--- src/rtl/rf_seq_pkg.sv ---
// Shared constants for the register-file sequencer: widths, opcodes, state encoding.
package rf_seq_pkg;

    localparam int unsigned DATA_W = 16;
    localparam int unsigned ADDR_W = 3;

    localparam logic [2:0] OP_ADD = 3'b000;
    localparam logic [2:0] OP_SUB = 3'b001;
    localparam logic [2:0] OP_AND = 3'b010;
    localparam logic [2:0] OP_OR  = 3'b011;
    localparam logic [2:0] OP_XOR = 3'b100;
    localparam logic [2:0] OP_SHL = 3'b101;
    localparam logic [2:0] OP_LDI = 3'b110;
    localparam logic [2:0] OP_NOP = 3'b111;

    localparam logic [1:0] S_IDLE = 2'd0;
    localparam logic [1:0] S_READ = 2'd1;
    localparam logic [1:0] S_EXEC = 2'd2;
    localparam logic [1:0] S_WB   = 2'd3;

    function automatic logic is_alu_op(input logic [2:0] op);
        return (op <= OP_SHL);
    endfunction

endpackage

--- src/rtl/rf_seq_alu.sv ---
// Combinational ALU: result and carry/borrow for the six register-register ops.
module rf_seq_alu
    import rf_seq_pkg::*;
(
    input  logic [2:0]        op_i,
    input  logic [DATA_W-1:0] a_i,
    input  logic [DATA_W-1:0] b_i,
    output logic [DATA_W-1:0] res_o,
    output logic              c_o
);

    logic [DATA_W:0] sum;
    logic [DATA_W:0] diff;
    logic [DATA_W:0] shl;

    // Bit 16 of the 17-bit shift holds the last bit pushed out of the word
    assign sum  = {1'b0, a_i} + {1'b0, b_i};
    assign diff = {1'b0, a_i} - {1'b0, b_i};
    assign shl  = {1'b0, a_i} << b_i[3:0];

    always_comb begin
        res_o = '0;
        c_o   = 1'b0;
        case (op_i)
            OP_ADD: begin res_o = sum[DATA_W-1:0];  c_o = sum[DATA_W];  end
            OP_SUB: begin res_o = diff[DATA_W-1:0]; c_o = diff[DATA_W]; end
            OP_AND: res_o = a_i & b_i;
            OP_OR:  res_o = a_i | b_i;
            OP_XOR: res_o = a_i ^ b_i;
            OP_SHL: begin res_o = shl[DATA_W-1:0];  c_o = shl[DATA_W];  end
            default: ;
        endcase
    end

endmodule

--- src/rtl/rf_sequencer.sv ---
// Four-state instruction sequencer: reads two registers, runs the ALU, writes back.
module rf_sequencer
    import rf_seq_pkg::*;
(
    input  logic              CLK,
    input  logic              RST,
    input  logic              instr_valid,
    output logic              instr_ready,
    input  logic [2:0]        instr_op,
    input  logic [ADDR_W-1:0] instr_rd,
    input  logic [ADDR_W-1:0] instr_rs1,
    input  logic [ADDR_W-1:0] instr_rs2,
    input  logic [DATA_W-1:0] instr_imm,
    output logic [ADDR_W-1:0] rf_num_R1,
    output logic [ADDR_W-1:0] rf_num_R2,
    output logic [ADDR_W-1:0] rf_W1,
    output logic [DATA_W-1:0] rf_Din,
    output logic              rf_WE,
    input  logic [DATA_W-1:0] rf_Dout_1,
    input  logic [DATA_W-1:0] rf_Dout_2,
    output logic              done,
    output logic [DATA_W-1:0] result,
    output logic              flag_c,
    output logic              flag_z
);

    logic [1:0]        state_q, state_d;
    logic [2:0]        op_q, op_d;
    logic [ADDR_W-1:0] rd_q, rd_d, rs1_q, rs1_d, rs2_q, rs2_d;
    logic [DATA_W-1:0] result_q, result_d;
    logic              c_q, c_d, z_q, z_d;
    logic [DATA_W-1:0] alu_res;
    logic              alu_c;
    logic              accept;

    rf_seq_alu u_alu (
        .op_i  (op_q),
        .a_i   (rf_Dout_1),
        .b_i   (rf_Dout_2),
        .res_o (alu_res),
        .c_o   (alu_c)
    );

    assign instr_ready = (state_q == S_IDLE) & ~RST;
    assign accept      = instr_valid & instr_ready;

    // The immediate is consumed on the acceptance edge straight into result,
    // so it needs no separate holding register.
    always_comb begin
        state_d  = state_q;
        op_d     = op_q;
        rd_d     = rd_q;
        rs1_d    = rs1_q;
        rs2_d    = rs2_q;
        result_d = result_q;
        c_d      = c_q;
        z_d      = z_q;
        case (state_q)
            S_IDLE: if (accept) begin
                op_d  = instr_op;
                rd_d  = instr_rd;
                rs1_d = instr_rs1;
                rs2_d = instr_rs2;
                if (is_alu_op(instr_op)) begin
                    state_d = S_READ;
                end else begin
                    state_d = S_WB;
                    if (instr_op == OP_LDI) begin
                        result_d = instr_imm;
                        c_d      = 1'b0;
                        z_d      = (instr_imm == '0);
                    end
                end
            end
            S_READ: state_d = S_EXEC;
            S_EXEC: begin
                state_d  = S_WB;
                result_d = alu_res;
                c_d      = alu_c;
                z_d      = (alu_res == '0);
            end
            S_WB:    state_d = S_IDLE;
            default: state_d = S_IDLE;
        endcase
    end

    always_ff @(posedge CLK) begin
        if (RST) begin
            state_q  <= S_IDLE;
            op_q     <= '0;
            rd_q     <= '0;
            rs1_q    <= '0;
            rs2_q    <= '0;
            result_q <= '0;
            c_q      <= 1'b0;
            z_q      <= 1'b0;
        end else begin
            state_q  <= state_d;
            op_q     <= op_d;
            rd_q     <= rd_d;
            rs1_q    <= rs1_d;
            rs2_q    <= rs2_d;
            result_q <= result_d;
            c_q      <= c_d;
            z_q      <= z_d;
        end
    end

    assign rf_num_R1 = rs1_q;
    assign rf_num_R2 = rs2_q;
    assign rf_W1     = rd_q;
    assign rf_Din    = result_q;
    assign rf_WE     = (state_q == S_WB) & (op_q != OP_NOP) & ~RST;
    assign done      = (state_q == S_WB);
    assign result    = result_q;
    assign flag_c    = c_q;
    assign flag_z    = z_q;

endmodule

--- config.mk ---
export PLATFORM = asap7
export DESIGN_NAME = rf_sequencer
export DESIGN_NICKNAME = d
export VERILOG_FILES = /design/src/rtl/rf_seq_pkg.sv /design/src/rtl/rf_seq_alu.sv /design/src/rtl/rf_sequencer.sv
export SDC_FILE = /design/constraint.sdc
export NUM_CORES = 1
export LEC_CHECK = 0
export ABC_CLOCK_PERIOD_IN_PS = 785
export BUFFER_PORTS_ARGS = -buffer_cell BUFx2_ASAP7_75t_R
export CAP_MARGIN = 25
export CORE_ASPECT_RATIO = 0.8
export CORE_MARGIN = 1
export CORE_UTILIZATION = 60
export CORNER = BC
export CTS_BUF_LIST = BUFx2_ASAP7_75t_R
export DETAILED_ROUTE_END_ITERATION = 8
export PLACE_DENSITY = 0.85
export REMOVE_ABC_BUFFERS = 1
export SYNTH_ARGS = -nofsm -noshare
export SYNTH_HDL_FRONTEND = slang
export SYNTH_SLANG_ARGS = --single-unit
export TNS_END_PERCENT = 20
--- constraint.sdc ---
# times in ps, capacitances in fF
create_clock -name CLK -period 785 [get_ports CLK]
set_input_delay 117.75 -clock CLK [delete_from_list [all_inputs] [get_ports CLK]]
set_output_delay 117.75 -clock CLK [all_outputs]
set_load 0.5 [all_outputs]
==> impl_metrics.json, run 1 <==
{
  "final.fill_count": 651,
  "io_pins": 109,
  "placed_area_sq_um": 76.4,
  "yosys_register_bits": 32,
  "cpMaxStageDelayCell": "AND2x2",
  "grt_use_m3_pct": 23.1,
  "rows": 35,
  "busiest_layer": "M2",
  "die_h_um": 11.8,
  "yosys-top-cells-area": "DFFHQNx1 13%, MAJx2 6.9%, OA211x2 6.8%, AO21x1 6.2%, NAND2x1 5.6%",
  "ys_warn_count": 1,
  "final_cells": 769,
  "cts_max_level": 2,
  "endpoint_kind": "flop",
  "cts_buffers": 5,
  "syn_to_final_growth_pct": 7.25,
  "hpwl_mm": 1.36,
  "syn_inst": 649,
  "setup_tns_ps": 0,
  "r2r_end": "flag_z",
  "nNetsFinal": 764,
  "status": "finished clean",
  "worstPathArrival_ps": 478,
  "route.m4.wl_um": 294,
  "clock_path_buffers": 2,
  "synthArstFlopShare_pct": 0,
  "yosysTopAreaCell": "DFFHQNx1",
  "finalPower_mw": 0.273,
  "cts_root_buffer": "BUFx2",
  "finalWeightedCongestion": 0.677,
  "min_period_ps": 448,
  "grt_pass1_vias": 5561,
  "reg2reg_slack_ps": 385,
  "syn_area_per_cell_sq_um": 0.111,
  "hold_buffers": 0,
  "setup_viol": 0,
  "p_leak_nw": 50.1,
  "critical-path-max-stage-delay_ps": 37,
  "critPathRequiredTime_ps": 815,
  "grt_pass1_wl_mm": 2.67,
  "relSlewSlack_pct": 48.8,
  "wl_m3_um": 770,
  "num_antenna_cells": 0,
  "synthesis.area_sq_um": 71.8,
  "cts_num_sinks": 32,
  "layout_common_cells": "113 x BUFx2, 82 x INVx1, 51 x AO21x1",
  "globalRoutem4Util_pct": 3.82,
  "drtIter0Drc": 173,
  "synth_cell_types": 45,
  "ctsResizeCount": 0,
  "cts_setup_buffers": 0,
  "placed_cells": 761,
  "clkLatencyLatePin_ps": 39,
  "power_density_nw_per_um2": 3550,
  "antenna_left": 0,
  "maxCapViolCount": 0,
  "hold_slack_ps": 40.5,
  "synth_top_area_share_pct": 13.0,
  "grt_overflow": 0,
  "hold_path_class": "flop to flop",
  "drv_slew": 0,
  "drive_above_1_share_pct": 46.2,
  "post-route-period-util_pct": 57.1,
  "yosysSeqAreaShare_pct": 13.0,
  "drc_errors": 0,
  "reg2regPathDepth": 9,
  "hold_start": "result[9]",
  "die_x_um": 14.2,
  "final_hold_viol_count": 0,
  "drt-m2-wl_um": 599,
  "reg2reg_from": "op_q[0]",
  "worst_slew_pin_slew_ps": 164,
  "synth_ff_type": "DFFHQNx1",
  "port_buffers": 108,
  "fmax_ghz": 2.23,
  "start_kind": "input pin",
  "holdPathStages": 1,
  "ir_worst_vdd_mv": 1.23,
  "wl_per_cell_um": 2.23,
  "worstSetupPathType": "input pin to flop",
  "min_to": "result[9]",
  "cts_tree": "done",
  "rsz0062_at_grt": "false",
  "dr.pass1.iters": 4,
  "start_util_pct": 62.5,
  "via_count": 6276,
  "m2_usage_pct": 29.6,
  "grt.total_usage_pct": 12.2,
  "crit_fanout": 34,
  "clkSlewWorstSetupHoldPaths_ps": 23,
  "drt_wl_total_mm": 1.72,
  "viasPerCell": 8.16,
  "final_common_cell": "BUFx2",
  "finClkSkew_ps": 3.92,
  "dieArea_sq_um": 168,
  "core_sq_um": 115,
  "design_area_sq_um": 77.0,
  "grt_max_degree": 35,
  "critical_path.cell_chain": "BUFx2, AND2x2, FAx1, INVx1, FAx1, INVx1, AO21x1, AO221x1, AND3x1, AO32x1, AO21x1, XOR2x2, AO221x1, OA21x2, OA21x2"
}
-- metal layers --
layer / vias up / part of all wire (%)
M6: 0 / 0
M4: 62 / 17
M7: - / 0
M3: 569 / 45
M1: 2362 / -
M2: 3283 / 35
M5: 0 / 3.0
-- critical path, delay by kind of cell --
family,cells,cell delay [ps]
compound gates,7,150
xor+xnor,1,24
fa+ha+maj,2,43
buf+inv,3,72
simple gates,2,57
-- kinds of logic after synthesis --
family | share of synthesized area (%)
AOI/OAI and AO/OA | 35.7
xor gates and xnor gates | 7.64
adders and majority gates | 7.80
buffers and inverters | 12.5
DFF | 13.0
and+or+nand+nor | 23.3
-- stage by stage --
stage	utilization, %	worst slack (ps)
after global placement	66.6	306
after floorplan	-	385
after CTS	67.1	343
after detailed placement	66.6	299
after global routing	67.1	328
final	67.1	337
-- how the worst max path moves through the flow --
stage / start / endpoint / slack [ps] / cells after the start
after floorplan: rf_Dout_2[0] / result[13] / 385 / 14
after global placement: rf_Dout_2[0] / result[13] / 306 / 15
after detailed placement: rf_Dout_2[0] / result[13] / 299 / 15
after CTS: rf_Dout_2[0] / result[13] / 343 / 15
after global routing: rf_Dout_2[0] / result[13] / 328 / 15
final: rf_Dout_2[0] / result[13] / 337 / 15
-- sequential cells by signal, summed over array words and instances, names as in the netlist --
register,count
op_q,3
state_q,2
rf_num_R2,3
rf_num_R1,3
flag_z,1
rf_W1,3
result,16
flag_c,1
-- power by group --
part	switching (mW)	internal [mW]
clock network	0.0236	0.0105
logic	0.0819	0.0814
registers	0.00633	0.0696
-- Yosys cell counts, drive strengths merged, types with 2 or more instances --
| cell type | number |
|---|---|
| INV | 83 |
| BUF | 66 |
| AO21 | 51 |
| NAND2 | 47 |
| AND2 | 45 |
| OA211 | 42 |
| MAJ | 38 |
| DFFHQN | 32 |
| OR3 | 25 |
| OA21 | 24 |
| NOR2 | 21 |
| AOI21 | 20 |
| AND3 | 17 |
| AOI211 | 17 |
| XNOR2 | 17 |
| XOR2 | 17 |
| AO32 | 13 |
| OR2 | 11 |
| AO221 | 9 |
| AOI221 | 9 |
| OR4 | 8 |
| OAI21 | 5 |
| OA31 | 4 |
| OR5 | 4 |
| AND4 | 3 |
| AND5 | 3 |
| AOI22 | 3 |
| FA | 3 |
| AO211 | 2 |
| AO222 | 2 |
| AO22 | 2 |
| AO31 | 2 |
-- layout make-up --
| class | count | area, sq um | area share (%) |
|---|---|---|---|
| multi-input combinational | 468 | 53.5 | 69.5 |
| clock buffer | 5 | 0.365 | 0.473 |
| clock inverter | 3 | 0.219 | 0.284 |
| timing repair buffer | 108 | 7.87 | 10.2 |
| inverter | 83 | 3.67 | 4.77 |
| tap | 70 | 2.04 | 2.65 |
| sequential | 32 | 9.33 | 12.1 |
(Power assumes the default switching activity.)
==> inputs of run 2 (changes only) <==
--- a/config.mk
+++ b/config.mk
@@ -5,16 +5,16 @@
 export SDC_FILE = /design/constraint.sdc
 export NUM_CORES = 1
 export LEC_CHECK = 0
-export ABC_CLOCK_PERIOD_IN_PS = 785
+export ABC_CLOCK_PERIOD_IN_PS = 390
 export BUFFER_PORTS_ARGS = -buffer_cell BUFx2_ASAP7_75t_R
 export CAP_MARGIN = 25
 export CORE_ASPECT_RATIO = 0.8
 export CORE_MARGIN = 1
-export CORE_UTILIZATION = 60
+export CORE_UTILIZATION = 53
 export CORNER = BC
 export CTS_BUF_LIST = BUFx2_ASAP7_75t_R
 export DETAILED_ROUTE_END_ITERATION = 8
-export PLACE_DENSITY = 0.85
+export PLACE_DENSITY = 0.8
 export REMOVE_ABC_BUFFERS = 1
 export SYNTH_ARGS = -nofsm -noshare
 export SYNTH_HDL_FRONTEND = slang
==> constraint.sdc (replaced) <==
# times in ps, capacitances in fF
create_clock -name CLK -period 390 [get_ports CLK]
set_input_delay 58.5 -clock CLK [delete_from_list [all_inputs] [get_ports CLK]]
set_output_delay 58.5 -clock CLK [all_outputs]
set_load 0.5 [all_outputs]
==> run 2 against run 1 <==
  * Design area grew 2.2%
  * Highest routed layer unchanged
  * Sequential cell count is the same
  * Sequential power grew 96%
  * Cell count grew 3.0%
  * Combinational power grew 110%
==> impl_metrics.json, run 2 (synthesized netlist as in run 1, its figures left out) <==
{
  "grt_max_degree": 33,
  "dr.pass1.iters": 4,
  "clkPwrFrac_pct": 12.0,
  "placed_area_sq_um": 78.1,
  "final_cells": 792,
  "drive_above_1_share_pct": 47.5,
  "hold_buffers": 0,
  "clkLatencyLatePin_ps": 38,
  "reg2reg_from": "op_q[0]",
  "crit_family": "simple AND/OR/NAND/NOR gates",
  "cts_num_sinks": 32,
  "start_util_pct": 54.0,
  "swShare_pct": 40.3,
  "syn_to_final_growth_pct": 9.63,
  "maxCapViolCount": 0,
  "fmax_ghz": 2.99,
  "status": "finished clean",
  "design_area_sq_um": 78.7,
  "pwr-share-comb_pct": 61.2,
  "min_period_ps": 335,
  "nNetsFinal": 781,
  "finalPower_mw": 0.554,
  "endpoint_kind": "flop",
  "reg2regPathDepth": 12,
  "setup.worst_path.end": "flag_z",
  "die_h_um": 12.4,
  "worst_path_most_repeated_cell": "AND5x1",
  "post-route-period-util_pct": 85.8,
  "num_antenna_cells": 0,
  "core_sq_um": 133,
  "hold_path_class": "input pin to flop",
  "finClkSkew_ps": 3.59,
  "wl_m3_um": 793,
  "drc_errors": 0,
  "ir_worst_vdd_mv": 2.46,
  "drt-m2-wl_um": 668,
  "grt_pass1_vias": 5706,
  "seqPwrFrac_pct": 26.9,
  "finalWeightedCongestion": 0.638,
  "wl_per_cell_um": 2.27,
  "critical-path-max-stage-delay_ps": 42,
  "p_sw_mw": 0.223,
  "hpwl_mm": 1.47,
  "antenna_left": 0,
  "grt_overflow": 0,
  "clkSlewWorstSetupHoldPaths_ps": 24,
  "p_leak_nw": 51.6,
  "critPathLaunch": "op_q[0]",
  "cts_max_level": 2,
  "worstSetupPathType": "flop to flop",
  "viasPerCell": 7.98,
  "cpMaxStageDelayCell": "DFFHQNx1",
  "cp.buffers_inverters": 3,
  "start_kind": "flop",
  "grt.total_usage_pct": 11.5,
  "layout_common_cells": "114 x BUFx2, 82 x INVx1, 51 x AO21x1",
  "via_count": 6317,
  "rows": 38,
  "final_common_cell": "BUFx2",
  "cts_root_buffer": "BUFx2",
  "cts_setup_buffers": 0,
  "rsz0062_at_grt": "false",
  "critPathRequiredTime_ps": 419,
  "top_layer": "M5",
  "cts_buffers": 5,
  "setup_viol": 0,
  "largest_reg_flops": 16,
  "drtIter0Drc": 147,
  "final_hold_viol_count": 0,
  "grt_pass1_wl_mm": 2.83,
  "crit_fanout": 12,
  "relSlewSlack_pct": 74.3,
  "worstPathArrival_ps": 364,
  "clock_path_buffers": 2,
  "cts_tree": "done",
  "die_x_um": 15.0,
  "power_density_nw_per_um2": 7040,
  "placed_cells": 784,
  "route.m4.wl_um": 292,
  "critical_path.cell_chain": "BUFx3, INVx1, BUFx3, MAJx2, NAND2x1, OA21x2, OA211x2, AND5x1, AND4x1, AND5x1, AND5x1, AO31x2",
  "port_buffers": 108,
  "worst_slew_pin_slew_ps": 82.2,
  "worst-path-stages": 12,
  "setup_tns_ps": 0,
  "r2r_end": "flag_z",
  "drv_slew": 0,
  "ctsResizeCount": 0,
  "p_int_mw": 0.331,
  "dieArea_sq_um": 186,
  "reg2reg_slack_ps": 55,
  "drt_wl_total_mm": 1.80,
  "io_pins": 109
}
[run 2: worst reg2reg max path, delay by kind of cell, from the launching register on]
family,cells,stage delay [ps]
AO/OA/AOI/OAI,3,54
adder cells (fa/ha/maj),1,26
buffers and inverters,3,82
flip-flops,1,42
AND/OR/NAND/NOR,5,122
[run 2: worst min path at each step]
| stage | start | endpoint | cells past startpoint |
|---|---|---|---|
| final | RST | result[4] | 2 |
| after global routing | instr_rs1[1] | rf_num_R1[1] | 2 |
| after CTS | RST | result[4] | 2 |
| after detailed placement | result[7] | result[7] | 1 |
| after global placement | result[2] | result[2] | 1 |
| after floorplan | result[10] | result[10] | 1 |
[run 2: per-layer routing]
layer	track usage (%)	vias up
M3	21.8	563
M5	2.10	0
M7	0	-
M4	3.69	52
M1	-	2397
M6	0	0
M2	28.5	3305
[run 2: through the flow]
step | hold WS, ps | setup WS (ps) | utilization (%)
final | 31.4 | 55.4 | 59.2
after global routing | 29.1 | 48.6 | 59.2
after CTS | 30.5 | 58.4 | 59.2
after detailed placement | 40.4 | 14.3 | 58.8
after global placement | 40.3 | 18.4 | 58.8
after floorplan | 38.8 | 37.1 | -
[run 2: cell type report]
| class | instances | area [sq um] |
|---|---|---|
| clock buffers | 6 | 0.437 |
| repair buffers | 125 | 9.42 |
| fillers | 741 | 54.3 |
| clock inverters | 2 | 0.131 |
| inverters | 83 | 3.67 |
| multi-input cells | 468 | 53.5 |
| well taps | 76 | 2.22 |
| flip-flops and latches | 32 | 9.33 |
[run 2: power groups by stage]
stage          logic (mW)  clock network [mW]  registers (mW)
2_1_floorplan       0.244                   0           0.156
3_3_place_gp        0.333                   0           0.154
3_5_place_dp        0.336                   0           0.154
4_1_cts             0.336              0.0673           0.149
5_1_grt             0.352              0.0707           0.150
6_report            0.339              0.0663           0.149
==> inputs of run 3 (changes only) <==
--- a/config.mk
+++ b/config.mk
@@ -6,14 +6,14 @@
 export NUM_CORES = 1
 export LEC_CHECK = 0
 export ABC_CLOCK_PERIOD_IN_PS = 390
-export BUFFER_PORTS_ARGS = -buffer_cell BUFx2_ASAP7_75t_R
-export CAP_MARGIN = 25
+export CAP_MARGIN = 10
 export CORE_ASPECT_RATIO = 0.8
 export CORE_MARGIN = 1
-export CORE_UTILIZATION = 53
+export CORE_UTILIZATION = 60
 export CORNER = BC
 export CTS_BUF_LIST = BUFx2_ASAP7_75t_R
 export DETAILED_ROUTE_END_ITERATION = 8
+export DONT_BUFFER_PORTS = 1
 export PLACE_DENSITY = 0.8
 export REMOVE_ABC_BUFFERS = 1
 export SYNTH_ARGS = -nofsm -noshare
==> run 3 against run 2 <==
  * Clock-buffer cell count down 1
  * Critical path depth up 2
  * Non-clock buffer count down 114
  * Clock power up 2%
  * Register-to-register slack better by 6 ps
  * Sequential power about the same
  * Global-route usage up 0.40 points
  * Design area down 11%
  * Critical path type is now input pin to flop
  * Critical endpoint is now result[13]
  * Largest power group unchanged
==> impl_metrics.json, run 3 (synthesized netlist as in run 1, its figures left out) <==
{
  "status": "finished clean",
  "hold_path_class": "input pin to flop",
  "endpoint_kind": "flop",
  "viasPerCell": 8.87,
  "drt_wl_total_mm": 1.69,
  "drtIter0Drc": 214,
  "grt_overflow": 0,
  "rows": 35,
  "p_sw_mw": 0.194,
  "worst_slew_pin_slew_ps": 78.5,
  "wl_per_cell_um": 2.51,
  "antenna_left": 0,
  "die_h_um": 11.8,
  "cts_setup_buffers": 0,
  "setup_tns_ps": 0,
  "final_hold_viol_count": 0,
  "fmax_ghz": 3.01,
  "finalPower_mw": 0.498,
  "cts_max_level": 2,
  "cts_num_sinks": 32,
  "io_pins": 109,
  "core_sq_um": 115,
  "dr.pass1.iters": 4,
  "die_x_um": 14.2,
  "final_common_cell": "INVx1",
  "cts_buffers": 5,
  "post-place-ws_ps": 21.2,
  "rsz0062_at_grt": "false",
  "port_buffers": 0,
  "cts_tree": "done",
  "hold_slack_ps": 14.3,
  "min_period_ps": 333,
  "hold_buffers": 0,
  "p_int_mw": 0.304,
  "clkSlewWorstSetupHoldPaths_ps": 25,
  "multi_input_area_sq_um": 53.5,
  "layout_setup_ws_ps": 57.3,
  "via_count": 5960,
  "ctsResizeCount": 0,
  "dieArea_sq_um": 168,
  "finalWeightedCongestion": 0.645,
  "ir_worst_vdd_mv": 2.25,
  "placed_cells": 664,
  "crit_fanout": 34,
  "critPathRequiredTime_ps": 420,
  "pwr-share-comb_pct": 56.7,
  "swShare_pct": 38.9,
  "nNetsFinal": 667,
  "num_antenna_cells": 0,
  "relSlewSlack_pct": 75.5,
  "seqPwrFrac_pct": 29.8,
  "worstSetupPathType": "input pin to flop",
  "clock_path_buffers": 2,
  "largest_reg_flops": 16,
  "final.fill_count": 630,
  "power_density_nw_per_um2": 7110,
  "grt_pass1_wl_mm": 2.60,
  "clkPwrFrac_pct": 13.5,
  "drc_errors": 0,
  "syn_to_final_growth_pct": -2.38,
  "finClkSkew_ps": 3.46,
  "ff_latch_area_sq_um": 9.33,
  "start_kind": "input pin",
  "start_util_pct": 62.5,
  "post-route-period-util_pct": 85.3,
  "grt.total_usage_pct": 11.9,
  "reg2reg_slack_ps": 61,
  "worstPathArrival_ps": 363,
  "grt_pass1_vias": 5223,
  "setup_viol": 0,
  "maxCapViolCount": 0,
  "layout_common_cells": "82 x INVx1, 51 x AO21x1, 46 x NAND2x1",
  "drv_slew": 0,
  "cts_root_buffer": "BUFx2",
  "clkLatencyLatePin_ps": 38,
  "p_leak_nw": 45.9,
  "grt_max_degree": 35,
  "drive_above_1_share_pct": 37.5,
  "hpwl_mm": 1.35,
  "final_cells": 672
}
-- run 3: cell count changes in the layout (fill, tap and decap cells not counted), sizes merged --
| cell | before | now |
|---|---|---|
| BUF | 131 | 16 |
| INV | 85 | 86 |
-- run 3: metrics by stage --
| step | cell area (sq um) | util, % |
|---|---|---|
| final | 70.1 | 61.0 |
| after detailed placement | 69.5 | 60.5 |
| after global placement | 69.5 | 60.5 |
| after global routing | 70.1 | 61.0 |
| after CTS | 70.1 | 61.0 |
| after floorplan | 66.5 | - |
-- run 3: final timing paths --
path	from	end	cells after the start
max reg2reg	op_q[0]	flag_z	11
max	rf_Dout_2[0]	result[13]	14
min	RST	result[4]	1
min reg2reg	result[9]	result[9]	1
-- run 3: metal layers --
metal  vias up  track usage [%]  routed length, um
M1        2170                -                  -
M2        3149             29.2                581
M3         562             22.4                753
M4          79             3.75                295
M5           0             2.78                 55
M6           0                0                  0
M7           -                0                  0
-- run 3: final cells by class --
cell class / count / area share (%)
clock buffer: 5 / 0.520
sequential: 32 / 13.3
clock inverter: 3 / 0.312
inverter: 83 / 5.24
timing repair buffer: 11 / 1.37
tap: 70 / 2.91
multi-input combinational: 468 / 76.3
-- run 3: critical path: stages --
cell	delay, ps
AND2x2	25
FAx1	23
INVx1	18
FAx1	20
INVx1	15
AO21x1	20
AO221x1	24
AND3x1	18
AO32x1	31
AO21x1	20
XOR2x2	24
AO221x1	21
OA21x2	17
OA21x2	15
-- run 3: power groups by stage --
stage	combinational (mW)	sequential [mW]	clock [mW]
floorplan	0.244	0.156	0
global placement	0.276	0.153	0
detailed placement	0.279	0.153	0
CTS	0.280	0.148	0.0683
global route	0.293	0.149	0.0728
finish	0.282	0.149	0.0673
